### config.mk
export PLATFORM = asap7
export DESIGN_NAME = dmem_arbiter_flat
export DESIGN_NICKNAME = d
export VERILOG_FILES = /design/src/rtl/dmem_arbiter_if.sv /design/src/rtl/dmem_arbiter.sv /design/src/flat_wrapper.sv
export SDC_FILE = /design/constraint.sdc
export NUM_CORES = 1
export LEC_CHECK = 0
export ABC_AREA = 1
export BUFFER_PORTS_ARGS = -buffer_cell BUFx2_ASAP7_75t_R
export CAP_MARGIN = 10
export CORE_UTILIZATION = 51
export CORNER = WC
export CTS_CLUSTER_SIZE = 30
export DETAILED_ROUTE_END_ITERATION = 8
export MAX_ROUTING_LAYER = M5
export PLACE_DENSITY = 0.87
export REMOVE_ABC_BUFFERS = 1
export SYNTH_ARGS = -nofsm -noshare
export SYNTH_HDL_FRONTEND = slang
export SYNTH_SLANG_ARGS = --single-unit
### constraint.sdc
# times in ps, capacitances in fF
create_clock -name clock -period 520 [get_ports clock]
set_clock_uncertainty 10 [all_clocks]
set_input_delay 0 -clock clock [delete_from_list [all_inputs] [get_ports clock]]
set_output_delay 0 -clock clock [all_outputs]
set_load 0.5 [all_outputs]
### src/rtl/dmem_arbiter_if.sv
//------------------------------------------------------------------------------
// dmem_arbiter_if : requester handshakes, data-memory bus and status of the arbiter
// Revision: 1.0
//------------------------------------------------------------------------------
`default_nettype none

interface dmem_arbiter_if #(
  parameter int ADDR_W = 32,
  parameter int DATA_W = 32
);
  logic              r0_valid, r0_ready, r0_we, r0_done;
  logic [ADDR_W-1:0] r0_addr;
  logic [DATA_W-1:0] r0_wdata, r0_rdata;
  logic [2:0]        r0_op;
  logic              r1_valid, r1_ready, r1_we, r1_done;
  logic [ADDR_W-1:0] r1_addr;
  logic [DATA_W-1:0] r1_wdata, r1_rdata;
  logic [2:0]        r1_op;
  logic              mem_en, mem_we;
  logic [ADDR_W-1:0] mem_addr;
  logic [DATA_W-1:0] mem_din, mem_dout;
  logic [2:0]        mem_op;
  logic [1:0]        grant;
  logic              busy;

  // Arbiter side
  modport slave (
    input  r0_valid, r0_addr, r0_wdata, r0_op, r0_we,
    output r0_ready, r0_done, r0_rdata,
    input  r1_valid, r1_addr, r1_wdata, r1_op, r1_we,
    output r1_ready, r1_done, r1_rdata,
    output mem_en, mem_addr, mem_din, mem_op, mem_we,
    input  mem_dout,
    output grant, busy
  );

  // Requester / memory side
  modport master (
    output r0_valid, r0_addr, r0_wdata, r0_op, r0_we,
    input  r0_ready, r0_done, r0_rdata,
    output r1_valid, r1_addr, r1_wdata, r1_op, r1_we,
    input  r1_ready, r1_done, r1_rdata,
    input  mem_en, mem_addr, mem_din, mem_op, mem_we,
    output mem_dout,
    input  grant, busy
  );
endinterface

`default_nettype wire

### src/rtl/dmem_arbiter.sv
//------------------------------------------------------------------------------
// dmem_arbiter : two-requester arbiter for the single data-memory port.
// Define ARB_ROUND_ROBIN_EN for round-robin tie-break (fixed r0 priority otherwise).
// Revision: 1.0
//------------------------------------------------------------------------------
`default_nettype none

module dmem_arbiter #(
  parameter int ADDR_W = 32,
  parameter int DATA_W = 32
) (
  input  wire logic     clock,
  input  wire logic     reset,
  dmem_arbiter_if.slave bus
);

  typedef enum logic [1:0] {
    IDLE  = 2'd0,
    ISSUE = 2'd1,
    CAPT  = 2'd2,
    DONE  = 2'd3
  } state_t;

  state_t            r_state;
  logic [ADDR_W-1:0] r_addr;
  logic [DATA_W-1:0] r_wdata;
  logic [2:0]        r_op;
  logic              r_we;
  logic              r_owner;
  logic [1:0]        r_grant;
  logic              r_busy;
  logic              r_mem_en;
  logic              r_done0, r_done1;
  logic [DATA_W-1:0] r_rdata0, r_rdata1;

  logic              w_idle;
  logic              w_pick1;
  logic              w_rdy0, w_rdy1;
  logic [ADDR_W-1:0] w_addr;
  logic [DATA_W-1:0] w_wdata;
  logic [2:0]        w_op;
  logic              w_we;

`ifdef ARB_ROUND_ROBIN_EN
  // 1 = requester 1 won the most recent handshake, so requester 0 wins the next tie
  logic r_last;
  assign w_pick1 = bus.r1_valid && (!bus.r0_valid || !r_last);
`else
  assign w_pick1 = bus.r1_valid && !bus.r0_valid;
`endif

  assign w_idle  = (r_state == IDLE) && reset;
  assign w_rdy0  = w_idle && bus.r0_valid && !w_pick1;
  assign w_rdy1  = w_idle && w_pick1;

  assign w_addr  = w_rdy1 ? bus.r1_addr  : bus.r0_addr;
  assign w_wdata = w_rdy1 ? bus.r1_wdata : bus.r0_wdata;
  assign w_op    = w_rdy1 ? bus.r1_op    : bus.r0_op;
  assign w_we    = w_rdy1 ? bus.r1_we    : bus.r0_we;

  always_ff @(posedge clock) begin
    if (!reset) begin
      r_state  <= IDLE;
      r_addr   <= '0;
      r_wdata  <= '0;
      r_op     <= '0;
      r_we     <= 1'b0;
      r_owner  <= 1'b0;
      r_grant  <= 2'b00;
      r_busy   <= 1'b0;
      r_mem_en <= 1'b0;
      r_done0  <= 1'b0;
      r_done1  <= 1'b0;
      r_rdata0 <= '0;
      r_rdata1 <= '0;
`ifdef ARB_ROUND_ROBIN_EN
      r_last   <= 1'b1;
`endif
    end else begin
      case (r_state)
        IDLE: begin
          if (w_rdy0 || w_rdy1) begin
            r_addr   <= w_addr;
            r_wdata  <= w_wdata;
            r_op     <= w_op;
            r_we     <= w_we;
            r_owner  <= w_rdy1;
            r_grant  <= w_rdy1 ? 2'b10 : 2'b01;
            r_busy   <= 1'b1;
            r_mem_en <= 1'b1;
            r_state  <= ISSUE;
`ifdef ARB_ROUND_ROBIN_EN
            r_last   <= w_rdy1;
`endif
          end
        end
        ISSUE: begin
          r_mem_en <= 1'b0;
          if (r_we) begin
            r_done0 <= !r_owner;
            r_done1 <= r_owner;
            r_state <= DONE;
          end else begin
            r_state <= CAPT;
          end
        end
        CAPT: begin
          if (r_owner) r_rdata1 <= bus.mem_dout;
          else         r_rdata0 <= bus.mem_dout;
          r_done0 <= !r_owner;
          r_done1 <= r_owner;
          r_state <= DONE;
        end
        DONE: begin
          r_done0 <= 1'b0;
          r_done1 <= 1'b0;
          r_grant <= 2'b00;
          r_busy  <= 1'b0;
          r_state <= IDLE;
        end
        default: r_state <= IDLE;
      endcase
    end
  end

  assign bus.r0_ready = w_rdy0;
  assign bus.r1_ready = w_rdy1;
  assign bus.r0_done  = r_done0;
  assign bus.r1_done  = r_done1;
  assign bus.r0_rdata = r_rdata0;
  assign bus.r1_rdata = r_rdata1;
  assign bus.mem_en   = r_mem_en;
  assign bus.mem_addr = r_addr;
  assign bus.mem_din  = r_wdata;
  assign bus.mem_op   = r_op;
  assign bus.mem_we   = r_we;
  assign bus.grant    = r_grant;
  assign bus.busy     = r_busy;

endmodule

`default_nettype wire
### src/flat_wrapper.sv
// flat-port wrapper written by rule: the top's interface ports become plain ports
module dmem_arbiter_flat 
#(
  parameter int ADDR_W = 32,
  parameter int DATA_W = 32
)
  (clock, reset, bus_r0_valid, bus_r0_addr, bus_r0_wdata, bus_r0_op, bus_r0_we, bus_r0_ready, bus_r0_done, bus_r0_rdata, bus_r1_valid, bus_r1_addr, bus_r1_wdata, bus_r1_op, bus_r1_we, bus_r1_ready, bus_r1_done, bus_r1_rdata, bus_mem_en, bus_mem_addr, bus_mem_din, bus_mem_op, bus_mem_we, bus_mem_dout, bus_grant, bus_busy);
  dmem_arbiter_if #(.ADDR_W(ADDR_W), .DATA_W(DATA_W)) bus_i ();
  input  wire logic clock;
  input  wire logic reset;
  input wire logic [$bits(bus_i.r0_valid)-1:0] bus_r0_valid;
  input wire logic [$bits(bus_i.r0_addr)-1:0] bus_r0_addr;
  input wire logic [$bits(bus_i.r0_wdata)-1:0] bus_r0_wdata;
  input wire logic [$bits(bus_i.r0_op)-1:0] bus_r0_op;
  input wire logic [$bits(bus_i.r0_we)-1:0] bus_r0_we;
  output wire logic [$bits(bus_i.r0_ready)-1:0] bus_r0_ready;
  output wire logic [$bits(bus_i.r0_done)-1:0] bus_r0_done;
  output wire logic [$bits(bus_i.r0_rdata)-1:0] bus_r0_rdata;
  input wire logic [$bits(bus_i.r1_valid)-1:0] bus_r1_valid;
  input wire logic [$bits(bus_i.r1_addr)-1:0] bus_r1_addr;
  input wire logic [$bits(bus_i.r1_wdata)-1:0] bus_r1_wdata;
  input wire logic [$bits(bus_i.r1_op)-1:0] bus_r1_op;
  input wire logic [$bits(bus_i.r1_we)-1:0] bus_r1_we;
  output wire logic [$bits(bus_i.r1_ready)-1:0] bus_r1_ready;
  output wire logic [$bits(bus_i.r1_done)-1:0] bus_r1_done;
  output wire logic [$bits(bus_i.r1_rdata)-1:0] bus_r1_rdata;
  output wire logic [$bits(bus_i.mem_en)-1:0] bus_mem_en;
  output wire logic [$bits(bus_i.mem_addr)-1:0] bus_mem_addr;
  output wire logic [$bits(bus_i.mem_din)-1:0] bus_mem_din;
  output wire logic [$bits(bus_i.mem_op)-1:0] bus_mem_op;
  output wire logic [$bits(bus_i.mem_we)-1:0] bus_mem_we;
  input wire logic [$bits(bus_i.mem_dout)-1:0] bus_mem_dout;
  output wire logic [$bits(bus_i.grant)-1:0] bus_grant;
  output wire logic [$bits(bus_i.busy)-1:0] bus_busy;
  assign bus_i.r0_valid = bus_r0_valid;
  assign bus_i.r0_addr = bus_r0_addr;
  assign bus_i.r0_wdata = bus_r0_wdata;
  assign bus_i.r0_op = bus_r0_op;
  assign bus_i.r0_we = bus_r0_we;
  assign bus_r0_ready = bus_i.r0_ready;
  assign bus_r0_done = bus_i.r0_done;
  assign bus_r0_rdata = bus_i.r0_rdata;
  assign bus_i.r1_valid = bus_r1_valid;
  assign bus_i.r1_addr = bus_r1_addr;
  assign bus_i.r1_wdata = bus_r1_wdata;
  assign bus_i.r1_op = bus_r1_op;
  assign bus_i.r1_we = bus_r1_we;
  assign bus_r1_ready = bus_i.r1_ready;
  assign bus_r1_done = bus_i.r1_done;
  assign bus_r1_rdata = bus_i.r1_rdata;
  assign bus_mem_en = bus_i.mem_en;
  assign bus_mem_addr = bus_i.mem_addr;
  assign bus_mem_din = bus_i.mem_din;
  assign bus_mem_op = bus_i.mem_op;
  assign bus_mem_we = bus_i.mem_we;
  assign bus_i.mem_dout = bus_mem_dout;
  assign bus_grant = bus_i.grant;
  assign bus_busy = bus_i.busy;
  dmem_arbiter #(.ADDR_W(ADDR_W), .DATA_W(DATA_W)) u_core (.clock(clock), .reset(reset), .bus(bus_i));
endmodule
==> results of run 1 <==
registers in the layout (all words and copies together) (netlist names):
name and cells:
u_core.bus.mem_we 1, u_core.bus.mem_en 1, u_core.bus.r0_done 1, u_core.bus.r0_rdata 32
u_core.bus.r1_done 1, u_core.bus.grant 2, u_core.bus.mem_op 3, u_core.bus.mem_din 32
u_core.r_state 2, u_core.r_owner 1, u_core.bus.mem_addr 32, u_core.bus.r1_rdata 32
u_core.bus.busy 1
layer usage:
metal / vias to the layer above / GRT usage / routed length [um]
M1: 4223 / - / -
M2: 5896 / 0.283 / 1210
M3: 1200 / 0.286 / 2020
M4: 241 / 0.0741 / 664
M5: 0 / 0.0447 / 242
M6: 0 / - / 0
M7: - / - / 0
power groups by stage:
stage          logic, mW  registers (mW)  clock network [mW]
2_1_floorplan      0.202           0.346                   0
3_3_place_gp       0.257           0.346                   0
3_5_place_dp       0.259           0.347                   0
4_1_cts            0.298           0.338               0.249
5_1_grt            0.374           0.343               0.258
6_report           0.362           0.342               0.251
worst max path at each step:
| stage | cells after the start | startpoint | to | slack (ps) |
|---|---|---|---|---|
| final | 8 | u_core.r_state[0] | u_core.bus.mem_addr[2] | 10 |
| after detailed placement | 6 | u_core.r_state[0] | u_core.bus.mem_din[31] | 89 |
| after global placement | 6 | u_core.r_state[0] | u_core.bus.mem_addr[19] | 94 |
| after CTS | 6 | u_core.r_state[0] | bus_r1_ready | 24 |
| after floorplan | 6 | reset | u_core.bus.mem_addr[0] | -810 |
| after global routing | 8 | u_core.r_state[0] | u_core.bus.mem_din[23] | -3 |
area by class of cell:
class                           count  share of cell area
Timing Repair Buffer              879               0.379
Multi-Input combinational cell    430               0.288
Sequential cell                   141               0.239
Inverter                          177              0.0455
Clock buffer                       21              0.0244
Tap cell                          104              0.0176
Clock inverter                     10             0.00670
worst register-to-register path, delay by kind of cell (launching register included):
kind            cells  stage delay (ps)
flops               1              116
buf+inv             3              159
compound gates      2               57
simple gates        3              148
metrics by stage:
step | hold WS (ps) | setup slack, ps | TNS, ps | utilization | power [mW]
floorplan | -9.46 | -810 | -72981 | - | 0.548
global placement | 30.6 | 93.9 | 0 | 0.641 | 0.603
detailed placement | 31.4 | 88.9 | 0 | 0.641 | 0.606
CTS | -101 | 23.7 | 0 | 0.758 | 0.885
global route | -93.9 | -2.96 | -9.99 | 0.866 | 0.975
finish | -91.7 | 9.77 | 0 | 0.866 | 0.955
synthesized netlist by cell type (all sizes together) (4+ instances only):
cell type	count
OA21	6
AOI21	70
DFFHQN	141
AO21	4
NOR2	67
OAI21	137
BUF	58
INV	177
AOI211	63
NAND2	74
AND3	7
what timing repair did:
item | CTS | global route
hold buffers | 245 | 294
setup buffers | 0 | 0
endpoints found under the hold margin | 136 | 124
placed cells by master (no fill, tap or decap), drive strengths merged, types with 4 or more instances in the layout:
| cell type | Yosys | final |
|---|---|---|
| AND3 | 7 | 7 |
| AO21 | 4 | 4 |
| AOI21 | 70 | 70 |
| AOI211 | 63 | 63 |
| BUF | 58 | 900 |
| DFFHQN | 141 | 141 |
| INV | 177 | 186 |
| NAND2 | 74 | 74 |
| NOR2 | 67 | 67 |
| OA21 | 6 | 6 |
| OAI21 | 137 | 137 |
cell families (layout without fill, tap and decap cells):
group	after synthesis	in the layout
AND/OR/NAND/NOR	150	150
flip-flops	141	141
buffers and inverters	235	1087
AO/OA/AOI/OAI	280	280
==> reports/qor.txt, run 1 <==
Worst Path Arrival: 604 ps
fmax: 1960 MHz
Static Leak: 2260 nW
headroom to the max-slew limit: 0.238
Hold Crit Depth: 3
R2R Setup Slk: 10 ps
Ys Warns: 1
Netlist Area Pre-Place: 103 um^2
Sinks on Clock Net: 141
maximum vdd drop: 0.00242 V
Worst Setup Start Kind: flop
gpl congestion: 0.630
HP Class: in2reg
fraction of synthesized cell area in xor and xnor cells: 0
Worst-Skew Late Latency: 124 ps
cts repair resizes: 0
worst setup path category: reg2reg
post-synthesis simple-gate area fraction: 0.129
power per cell area: 5550 nW/um^2
Finished Cell Area: 172 um^2
vias per inst: 6.56
slowest cell on the critical path: DFFHQNx1
Worst-path clk slew: 28 ps
clock root buffer master: BUFx4
area of the multi-input gates: 49.5 um^2
core footprint: 199 um^2
Finished Layout Cells: 1,762
Avg Inst Size Synth: 0.128 um^2
combinational power share: 0.379
post-synthesis sequential area ratio: 0.399
Crit path buffers/inverters: 3
final net count: 1,818
failing checks: hold timing
via count: 11.6k
placed insts: 1,192
io pins: 312
fin crit period: 510 ps
worst endpoint required time: 614 ps
asr flop ratio synth: 0
status: finished with violations
largest net degree at the start of global routing: 66
synth unique cells: 20
1st-iter DRT viols: 225
Switching Fraction: 0.332
Adder-Cell Fraction of Synth Area: 0
Compound-Gate Fraction of Synth Area: 0.350
fin. max-slew vios: 0
register bit total from synthesis: 141
Primary FF master, synth: DFFHQNx1
input/output buffers: 311
Worst Max-Slew Pin Slew: 244 ps
row cnt: 52
highest cell delay on the worst timing path: 116 ps
first-pass GRT wire length: 4750 um
crit path capture type: flop
number of global-route vias before repair: 9,466
largest family of logic cells by synthesized area: compound AO/OA/AOI/OAI gates
sw power: 317 uW
CTS Buf Count: 17
Final Hold Vio Count: 46
power share of the clock group: 0.263
area leader, netlist: DFFHQNx1
DP Area: 127 um^2
GR Util All Layers: 0.183
chip height: 16.2 um
# diodes: 0
Worst R2R Path Depth: 8
Initial Util: 0.519
CP Max Fanout: 20
part of the cycle the worst path needs: 0.981
deepest clock path buffer count: 2
detailed placement HPWL: 1900 um
Final setup violation count: 0
Syn Inst Count: 806
min-delay src: reset
Hold EP: u_core.bus.mem_din[21]
die area: 263 um^2
sequential share of power: 0.358
Area Overhead vs Synth: 66.7%
critical path's top delay family: buffers and inverters
global route total overflow: 0
r2r startpoint: u_core.r_state[0]
Cell Int Power: 635 uW
crit path cell chain: NAND2x2 > NOR2x2 > NAND2x2 > BUFx5 > OAI21x1 > BUFx2 > AOI21x1 > BUFx2
Reg area: 41.1 um^2
Synth top area share: 0.399
CTS tree: built
TritonRoute pass-1 iters: 4
CTS H-tree lvls: 4
post-route ant nets: 0
FF-to-FF End: u_core.bus.mem_addr[2]
Fillers: 579
# DRC: 0
Max Cap Viol: 0
mean routed wirelength per cell: 2.35 um
top area cells in the synthesized netlist: DFFHQNx1 (40%), OAI21x1 (15%), AOI211x1 (11%), AOI21x1 (7.9%), INVx1 (7.5%)
Min Hold Slack: -91.7 ps
WL final: 4130 um
share of layout cells above drive strength 1: 0.557
die outline width: 16.2 um
Power figures use the tool's default switching activity.
==> inputs of run 2 (changes only) <==
- CORE_UTILIZATION: 51 -> 52
- CTS_BUF_LIST: default -> BUFx4_ASAP7_75t_R BUFx8_ASAP7_75t_R
- MAX_ROUTING_LAYER: M5 -> default
- PLACE_DENSITY: 0.87 -> 0.88
==> reports/qor.txt, run 2 (synthesis results as in run 1) <==
status: finished with violations
failing checks: hold timing
Worst Path Arrival: 603 ps
part of the cycle the worst path needs: 0.994
Worst-path clk slew: 26 ps
global route total overflow: 0
Min Hold Slack: -84.1 ps
io pins: 312
die area: 259 um^2
min-delay src: bus_r0_wdata[4]
WL final: 4190 um
DP Area: 126 um^2
input/output buffers: 311
worst setup path category: reg2reg
crit path capture type: flop
post-route ant nets: 0
worst endpoint required time: 606 ps
mean routed wirelength per cell: 2.39 um
HP Class: in2reg
CTS Buf Count: 17
largest net degree at the start of global routing: 66
power per cell area: 5350 nW/um^2
Finished Layout Cells: 1,756
most common cell after layout, fill and taps aside: BUFx2
crit path cell chain: NAND2x2 > NOR2x2 > NAND2x2 > BUFx6f > OAI21x1 > BUFx2 > AOI21x1 > BUFx2
share of layout cells above drive strength 1: 0.557
fmax: 1930 MHz
clock root buffer master: BUFx4
CTS H-tree lvls: 4
final net count: 1,813
Finished Cell Area: 171 um^2
Final setup violation count: 0
maximum vdd drop: 0.00261 V
Area Overhead vs Synth: 65.5%
chip height: 16.1 um
Final Hold Vio Count: 63
Fillers: 558
core footprint: 193 um^2
final worst setup slack: 3.02 ps
Worst Setup Start Kind: flop
# DRC: 0
Static Leak: 2220 nW
CTS tree: built
slowest cell on the critical path: DFFHQNx1
origin of the worst setup path: u_core.r_state[1]
Worst-Skew Late Latency: 116 ps
most frequent cells in the layout: BUFx2 (857), INVx1 (175), DFFHQNx1 (140), OAI21x1 (137), NAND2x1 (71)
placed insts: 1,182
M2 WL: 1200 um
TritonRoute pass-1 iters: 3
die outline width: 16.1 um
row cnt: 51
1st-iter DRT viols: 117
number of global-route vias before repair: 9,053
Design Power: 913 uW
Sinks on Clock Net: 141
via count: 11.8k
fin crit period: 517 ps
M4 WL: 712 um
r2r startpoint: u_core.r_state[1]
Max Cap Viol: 0
vias per inst: 6.72
WL M3: 2020 um
CP Max Fanout: 51
fin. max-slew vios: 0
Worst Max-Slew Pin Slew: 241 ps
first-pass GRT wire length: 4710 um
Initial Util: 0.534
highest cell delay on the worst timing path: 106 ps
GR Util All Layers: 0.142
detailed placement HPWL: 1840 um
# diodes: 0
headroom to the max-slew limit: 0.246
dpl ws: 77.7 ps
deepest clock path buffer count: 2
gpl congestion: 0.589
[run 2: path summary, 6_finish.rpt]
| check | to | depth (start not counted) | slack (ps) |
|---|---|---|---|
| max | u_core.bus.mem_din[13] | 8 | 3 |
| min | u_core.bus.mem_din[4] | 3 | -84 |
| max reg2reg | u_core.bus.mem_din[13] | 8 | 3 |
| min reg2reg | u_core.bus.r0_done | 2 | 89 |
[run 2: where the power goes]
group	switching [mW]	leakage (nW)	total [mW]	internal, mW
sequential	0.0170	378	0.342	0.324
combinational	0.191	1770	0.364	0.171
clock	0.106	76.3	0.207	0.101
total	0.314	2220	0.913	0.597
[run 2: layer usage]
layer / vias to the layer above / track usage / share of wire
M1: 4214 / - / -
M2: 5993 / 0.292 / 0.28
M3: 1334 / 0.274 / 0.48
M4: 252 / 0.0822 / 0.17
M5: 4 / 0.0485 / 0.062
M6: 2 / 0 / 0.00048
M7: - / 0 / 0.00048
[run 2: metrics by stage]
step                setup TNS, ps  hold WS (ps)  utilization
finish                          0         -84.1        0.883
global route                -6.75         -90.3        0.883
CTS                             0         -93.8        0.771
detailed placement              0          32.4        0.654
global placement                0          31.7        0.654
floorplan                  -72981         -9.46            -
[run 2: layout make-up]
cell class	instances	area (um^2)	share of cell area
clock buffers	19	3.18	0.0186
multi-input cells	430	49.5	0.290
repair buffers	874	64.6	0.378
inverters	177	7.83	0.0459
well taps	102	2.97	0.0174
flip-flops and latches	141	41.1	0.241
clock inverters	13	1.50	0.00880
[run 2: critical path, delay by kind of cell (launching register included)]
| family | cells | cell delay (ps) |
|---|---|---|
| buffers and inverters | 3 | 176 |
| AND/OR/NAND/NOR | 3 | 114 |
| flip-flops | 1 | 106 |
| AO/OA/AOI/OAI | 2 | 64 |
[run 2: what timing repair did]
action,CTS,global route
endpoints found under the hold margin,141,133
setup buffers,1,2
hold buffers,244,295
gates resized for setup,0,1
setup endpoints to repair,1,1
pin swaps,1,0
==> inputs of run 3 (changes only) <==
- CELL_PAD_IN_SITES_DETAIL_PLACEMENT: default -> 1
- CELL_PAD_IN_SITES_GLOBAL_PLACEMENT: default -> 1
- CORE_UTILIZATION: 52 -> 39
- PLACE_DENSITY: 0.88 -> 0.81
==> reports/qor.txt, run 3 (synthesis results as in run 1) <==
fin. max-slew vios: 0
largest net degree at the start of global routing: 66
clock root buffer master: BUFx4
Final setup violation count: 0
CP Max Fanout: 26
# diodes: 0
final net count: 1,825
row cnt: 59
placed insts: 1,203
combinational power share: 0.390
Finished Cell Area: 173 um^2
DP Area: 127 um^2
origin of the worst setup path: u_core.r_state[0]
share of layout cells above drive strength 1: 0.559
via count: 11.4k
maximum vdd drop: 0.00270 V
core footprint: 258 um^2
M4 WL: 603 um
worst endpoint required time: 620 ps
worst setup path category: reg2reg
deepest clock path buffer count: 2
most frequent cells in the layout: BUFx2 (867), INVx1 (175), DFFHQNx1 (141), OAI21x1 (137), NAND2x1 (71)
mean routed wirelength per cell: 2.59 um
Cell Int Power: 596 uW
HP Class: in2reg
WL final: 4620 um
crit path capture type: flop
Fillers: 2,252
detailed placement HPWL: 2100 um
CTS tree: built
Initial Util: 0.400
WL M3: 2250 um
Worst Path Arrival: 620 ps
M2 WL: 1610 um
r2r startpoint: u_core.r_state[0]
GR Util All Layers: 0.122
most common cell after layout, fill and taps aside: BUFx2
number of global-route vias before repair: 9,493
input/output buffers: 311
Worst-path clk slew: 29 ps
Sinks on Clock Net: 141
Finished Layout Cells: 1,784
Worst-Skew Late Latency: 116 ps
io pins: 312
Max Cap Viol: 0
sequential share of power: 0.368
gpl congestion: 0.558
part of the cycle the worst path needs: 1.00
Min Hold Slack: -79.4 ps
vias per inst: 6.39
power per cell area: 5360 nW/um^2
failing checks: hold timing
Switching Fraction: 0.355
first-pass GRT wire length: 5230 um
post-route ant nets: 0
die area: 334 um^2
area of the multi-input gates: 49.5 um^2
status: finished with violations
Area Overhead vs Synth: 67.9%
fmax: 1920 MHz
power share of the clock group: 0.242
# Post-CTS Setup Buffers: 0
Static Leak: 2250 nW
Reg area: 41.1 um^2
CTS H-tree lvls: 4
TritonRoute pass-1 iters: 4
Worst Max-Slew Pin Slew: 252 ps
Final Hold Vio Count: 60
Worst Setup Start Kind: flop
Layout Utilization: 0.671
# DRC: 0
sw power: 330 uW
fin crit period: 520 ps
headroom to the max-slew limit: 0.212
1st-iter DRT viols: 151
CTS Buf Count: 17
chip height: 18.3 um
global route total overflow: 0
die outline width: 18.3 um
min-delay src: bus_mem_dout[17]
## run 3: cell count changes in the layout (fill, tap and decap cells not counted)
cell / delta
DFFHQNx2: -1
INVx6: +2
DFFHQNx1: +1
BUFx4: -1
BUFx2: +10
INVx5: +3
CKINVDCx5p33: +2
INVx2: -3
BUFx5: +2
CKINVDCx8: +2
INVx4: -5
## run 3: final cells by class
| class | count | area share |
|---|---|---|
| clock buffer | 18 | 0.0178 |
| clock inverter | 14 | 0.0156 |
| inverter | 177 | 0.0453 |
| multi-input combinational | 430 | 0.286 |
| sequential | 141 | 0.237 |
| tap | 118 | 0.0199 |
| timing repair buffer | 886 | 0.379 |
## run 3: timing repair
item                      CTS  global route
hold buffers              251           298
gates resized for setup     0             0
hold endpoints to repair  140           129
## run 3: final timing paths
kind | cells past startpoint | slack (ps) | to
worst max-delay path | 9 | 0.2 | u_core.bus.mem_din[14]
worst min-delay path | 3 | -79 | u_core.bus.r0_rdata[17]
worst max register to register | 9 | 0.2 | u_core.bus.mem_din[14]
worst min register to register | 2 | 89 | u_core.bus.r0_done
## run 3: metrics by stage
| stage | worst slack, ps | power [mW] | TNS, ps | hold WS (ps) |
|---|---|---|---|---|
| 2_1_floorplan | -810 | 0.548 | -72981 | -9.46 |
| 3_3_place_gp | 91.8 | 0.605 | 0 | 31.6 |
| 3_5_place_dp | 83.8 | 0.608 | 0 | 32.5 |
| 4_1_cts | 27.1 | 0.858 | 0 | -94.9 |
| 5_1_grt | -6.47 | 0.952 | -29.9 | -83.7 |
| 6_report | 0.216 | 0.928 | 0 | -79.4 |
## run 3: power by group through the flow
stage | Combinational [mW] | Clock (mW) | Sequential, mW
2_1_floorplan | 0.202 | 0 | 0.346
3_3_place_gp | 0.258 | 0 | 0.346
3_5_place_dp | 0.261 | 0 | 0.347
4_1_cts | 0.298 | 0.223 | 0.337
5_1_grt | 0.377 | 0.233 | 0.343
6_report | 0.362 | 0.224 | 0.342
## run 3: metal layers
metal / vias up / GRT usage / share of wire
M1: 4238 / - / -
M2: 6083 / 0.257 / 0.35
M3: 931 / 0.242 / 0.49
M4: 153 / 0.0696 / 0.13
M5: 2 / 0.0292 / 0.035
M6: 0 / 0 / 0
M7: - / 0 / 0
## run 3: critical path: stages (launching register included)
cell	delay (ps)
DFFHQNx1	119
NAND2x2	50
NOR2x2	35
NAND2x2	52
INVx5	59
BUFx3	66
NAND2x1	26
BUFx2	32
AOI21x1	15
BUFx2	33
